**src/rtl/vsq_quant_ctrl.sv**
```systemverilog
// vsq_quant_ctrl: sequences ReLU rows into the 64-entry VSQ buffer, zero-pads
// partial tiles on flush, waits for the output RAM, then runs the 64-cycle
// quantize pass while holding off the upstream stream.
module vsq_quant_ctrl #(
    parameter int LANES = 16,
    parameter int DW    = 40,
    parameter int ROWS  = 64,
    parameter int AW    = 6
) (
    input  logic                i_clk,
    input  logic                i_rst_n,
    input  logic                i_valid,
    output logic                o_ready,
    input  logic [LANES*DW-1:0] i_row,
    input  logic                i_flush,
    input  logic                i_ram_free,
    output logic                o_buf_we,
    output logic [AW-1:0]       o_buf_waddr,
    output logic [LANES*DW-1:0] o_buf_wdata,
    output logic [LANES*DW-1:0] o_q_data,
    output logic                o_q_start,
    output logic                o_busy,
    output logic                o_tile_done,
    output logic [15:0]         o_tile_cnt
);

    typedef enum logic [1:0] {
        S_FILL  = 2'd0,
        S_PAD   = 2'd1,
        S_WAIT  = 2'd2,
        S_QUANT = 2'd3
    } state_t;

    // Last row index; ROWS is a power of two so pointers wrap to 0 naturally.
    localparam logic [AW-1:0] LAST_ROW = AW'(ROWS - 1);

    state_t        state_reg, state_next;
    logic [AW-1:0] wptr_reg, wptr_next;
    logic [AW-1:0] qcnt_reg, qcnt_next;
    logic [15:0]   tile_cnt_reg, tile_cnt_next;

    // High on a cycle where the upstream row is taken; selects i_row onto
    // both the buffer write data and the running-max input.
    logic          accept;

    // State register and counters; async reset aborts any tile in flight.
    always_ff @(posedge i_clk or negedge i_rst_n) begin
        if (!i_rst_n) begin
            state_reg    <= S_FILL;
            wptr_reg     <= '0;
            qcnt_reg     <= '0;
            tile_cnt_reg <= '0;
        end else begin
            state_reg    <= state_next;
            wptr_reg     <= wptr_next;
            qcnt_reg     <= qcnt_next;
            tile_cnt_reg <= tile_cnt_next;
        end
    end

    // Next-state and control outputs; a same-cycle accept is written before
    // a flush is considered, so a flush on row 63 just completes the tile.
    always_comb begin
        state_next    = state_reg;
        wptr_next     = wptr_reg;
        qcnt_next     = qcnt_reg;
        tile_cnt_next = tile_cnt_reg;
        o_ready       = 1'b0;
        o_buf_we      = 1'b0;
        o_q_start     = 1'b0;
        o_tile_done   = 1'b0;
        accept        = 1'b0;

        case (state_reg)
            S_FILL: begin
                o_ready = 1'b1;
                if (i_valid) begin
                    accept    = 1'b1;
                    o_buf_we  = 1'b1;
                    wptr_next = wptr_reg + 1'b1;
                    if (wptr_reg == LAST_ROW) begin
                        state_next = S_WAIT;
                    end else if (i_flush) begin
                        state_next = S_PAD;
                    end
                end else if (i_flush && (wptr_reg != '0)) begin
                    state_next = S_PAD;
                end
            end

            S_PAD: begin
                o_buf_we  = 1'b1;
                wptr_next = wptr_reg + 1'b1;
                if (wptr_reg == LAST_ROW) begin
                    state_next = S_WAIT;
                end
            end

            S_WAIT: begin
                if (i_ram_free) begin
                    o_q_start  = 1'b1;
                    qcnt_next  = '0;
                    state_next = S_QUANT;
                end
            end

            S_QUANT: begin
                qcnt_next = qcnt_reg + 1'b1;
                if (qcnt_reg == LAST_ROW) begin
                    o_tile_done   = 1'b1;
                    tile_cnt_next = tile_cnt_reg + 16'd1;
                    state_next    = S_FILL;
                end
            end

            default: begin
                state_next = S_FILL;
            end
        endcase
    end

    assign o_buf_waddr = wptr_reg;
    assign o_busy      = (state_reg != S_FILL);
    assign o_tile_cnt  = tile_cnt_reg;

    // Per-lane data steering: the accepted row, or zero for pad rows and idle
    // cycles (zero never raises a running max).
    generate
        for (genvar gi = 0; gi < LANES; gi++) begin : g_lane
            assign o_buf_wdata[gi*DW +: DW] = accept ? i_row[gi*DW +: DW] : '0;
            assign o_q_data[gi*DW +: DW]    = accept ? i_row[gi*DW +: DW] : '0;
        end
    endgenerate

endmodule

```
**config.mk**
```make
export PLATFORM = asap7
export DESIGN_NAME = vsq_quant_ctrl
export DESIGN_NICKNAME = d
export VERILOG_FILES = /design/src/rtl/vsq_quant_ctrl.sv
export SDC_FILE = /design/constraint.sdc
export NUM_CORES = 1
export LEC_CHECK = 0
export ABC_AREA = 1
export BUFFER_PORTS_ARGS = -buffer_cell BUFx2_ASAP7_75t_R
export CAP_MARGIN = 10
export CORE_AREA = 1 1 64.9 65.1
export CORNER = TC
export DETAILED_ROUTE_END_ITERATION = 7
export DIE_AREA = 0 0 65.9 66.1
export SYNTH_ARGS = -nofsm -noshare
export SYNTH_HDL_FRONTEND = slang
export SYNTH_SLANG_ARGS = --single-unit
```
**constraint.sdc**
```tcl
# times in ps, capacitances in fF
create_clock -name i_clk -period 448 [get_ports i_clk]
set_input_delay 22.4 -clock i_clk [delete_from_list [all_inputs] [get_ports i_clk]]
set_output_delay 22.4 -clock i_clk [all_outputs]
set_load 1 [all_outputs]
```
==> metrics.cfg <==
[floorplanning]
io_pins = 1952
core_um2 = 4084
rows = 237
dieArea_um2 = 4356
start_util_pct = 3.366
dieWidth_um = 65.90
die_y_um = 66.10

[route]
drt-total-wl_mm = 42.07
wl_per_cell_um = 11.80
antenna_left = 0
initialDrtViolationCount = 224
routed_via_density = 6.365
drc = 0
vias = 22693
first_pass_iters = 4

[place]
gp_congestion = 0.7479
dpl.cell_count = 3551
port_buffers = 1951
pre_cts_slack_ps = 51.32
hpwl_mm = 40.98
place_area_um2 = 250.5

[cts]
clock_sinks = 30
cts_buffer_depth = 2
h-tree-depth = 2
clk_latency_ps = 40
clk_pin_slew_ps = 10
clockRootBuffer = BUFx16f
cts-buffers-inserted = 5
cts_hold_buf = 0
cts_tree = done

[sta]
hold_violations = 0
tightestPinTransition_ps = 197.0
setup_viol_count_final = 0
rsz0062_at_grt = no
timing.final.ws_setup_ps = 39.47
skew_ps = 2.142
slew_violations = 0
fin_setup_tns_ps = 0
min_period_over_period_pct = 91.19
fmax_mhz = 2448
post-route-min-period_ps = 408.5
max-slew-margin-rel_pct = 38.44

[grt]
grt_max_degree = 134
grt_pass1_wl_mm = 45.87
grt-ovfl-total = 0
grt_pass1_vias = 20197
grt_usage_pct = 11.00

[logic_synthesis]
syn_area_um2 = 137.5
synth_top_cell_area_share_pct = 41.18
yosysWarnings = 1
async_flop_share_pct = 100.0
ys_seq_area_share_pct = 8.273
ys_ff_latch = 30
synth.most_common_cell = BUFx2
synth.area.top_cells = AND2x2, BUFx2, DFFASRHQNx1
synth_cells = 1557
synth_common_cells = BUFx2, AND2x2, BUFx3, INVx1, DFFASRHQNx1
synth-main-ff-cell = DFFASRHQNx1
yosysTopAreaCell = AND2x2
synth.avg_cell_area_um2 = 0.08829
synth.distinct_cells = 31

[worst_setup_path]
crit_family = buffers and inverters
critPathCaptureType = output port
worst-path-max-fanout = 98
crit_slowest_cell = BUFx8
start_kind = register
crit_buf_inv = 3
path_cells = AND3x2 > BUFx10 > BUFx8 > AND2x2 > BUFx2
required_ps = 426
startpoint = state_reg[1]
worstSetupPathType = reg2out
worst_ep_arrival_time_ps = 386
reg2reg_from = qcnt_reg[0]
cp_slowest_stage_delay_ps = 68

[run_status]
status = complete, no violations

[run]
maxCapViolations = 0

[power]
p_per_area_nw_per_um2 = 8642
cellLeakagePower_uw = 0.3058
irDropWorstVdd_v = 0.002468

[finish]
stdcell_count = 3565
nNetsFinal = 3496
largest_reg_flops = 16
drive_gt1_share_pct = 93.16
antenna_cells = 0
final_area_um2 = 253.9
area_delta_synth_final_pct = 84.73

[hold_path]
hold_path.class = in2async

layout make-up:
class,count,area [um2]
inverter,41,1.866
tie,30,1.312
sequential,30,11.37
multi-input combinational,772,71.14
clock buffer,8,2.129
fill,15397,3830
timing repair buffer,1971,145.3
tap,713,20.79
cells in the final DEF, fill, tap and decap left out:
cell type | Yosys | routed
BUFx2 | 666 | 1951
AND2x2 | 647 | 646
INVx1 | 39 | 39
DFFASRHQNx1 | 30 | 30
TIEHIx1 | 1 | 30
NAND2x1 | 29 | 29
NOR2x1 | 21 | 21
XOR2x2 | 11 | 11
AO21x1 | 11 | 11
NOR2x2 | 10 | 10
BUFx3 | 40 | 9
AOI21x1 | 8 | 8
OAI21x1 | 7 | 7
BUFx16f | 0 | 6
NAND3x1 | 5 | 5
BUFx8 | 0 | 5
AND3x1 | 4 | 4
AO32x1 | 4 | 4
BUFx6f | 3 | 4
BUFx10 | 0 | 3
NAND2x2 | 2 | 2
AND3x2 | 2 | 2
NAND3x2 | 2 | 2
NOR3x1 | 2 | 2
AOI22x1 | 2 | 2
INVx2 | 1 | 1
AND2x4 | 0 | 1
INVx5 | 1 | 1
NOR3x2 | 1 | 1
OR4x1 | 1 | 1
OR3x1 | 1 | 1
AND3x4 | 1 | 1
XOR2x1 | 1 | 1
BUFx24 | 0 | 1
final timing paths:
check,endpoint,slack [ps],cells past startpoint
worst max-delay path,o_q_data[461],39,5
worst min-delay path,o_buf_waddr[1],6,1
worst max register to register,o_tile_cnt[11],173,6
worst min register to register,o_tile_cnt[1],68,1
max in group asynchronous,o_tile_cnt[12],411,1
min in group i_clk,o_buf_waddr[4],50,5
report_power, final:
group | internal, uW | switching (uW) | total [uW]
combinational | 756 | 1200 | 1960
sequential | 79.6 | 20.1 | 99.7
clock | 99.1 | 38.3 | 137
per-layer routing:
layer / share of wire (%) / track usage (%) / wire length, um / up-vias
M7: 0.14 / 0.1112 / 59 / -
M6: 0.30 / 0.3035 / 128 / 18
M5: 12 / 7.047 / 4842 / 54
M4: 24 / 14.42 / 10130 / 1264
M3: 32 / 15.58 / 13570 / 3274
M2: 32 / 18.82 / 13340 / 11553
M1: - / - / - / 6530
through the flow:
| step | total power, uW | hold WS, ps | util [%] |
|---|---|---|---|
| after floorplan | 1001 | 1.237 | - |
| after global placement | 2163 | 50.28 | 6.133 |
| after detailed placement | 2141 | 51.57 | 6.133 |
| after CTS | 2284 | 7.990 | 6.186 |
| after global routing | 2367 | 7.811 | 6.217 |
| final | 2194 | 6.276 | 6.217 |
timing repair:
item,4_1_cts,5_1_grt
setup buffers,0,3
resized for setup,0,4
endpoints found under the setup margin,0,154
cell families (layout without fill, tap and decap cells):
kind of cell	Yosys count	after routing	synth area share [%]
compound gates	32	32	2.524
other cells	1	30	0.03182
buf+inv	754	2020	39.99
flops	30	30	8.273
xor+xnor	12	12	1.411
simple gates	728	728	47.77
No activity file was read; power rests on OpenSTA's default activity.
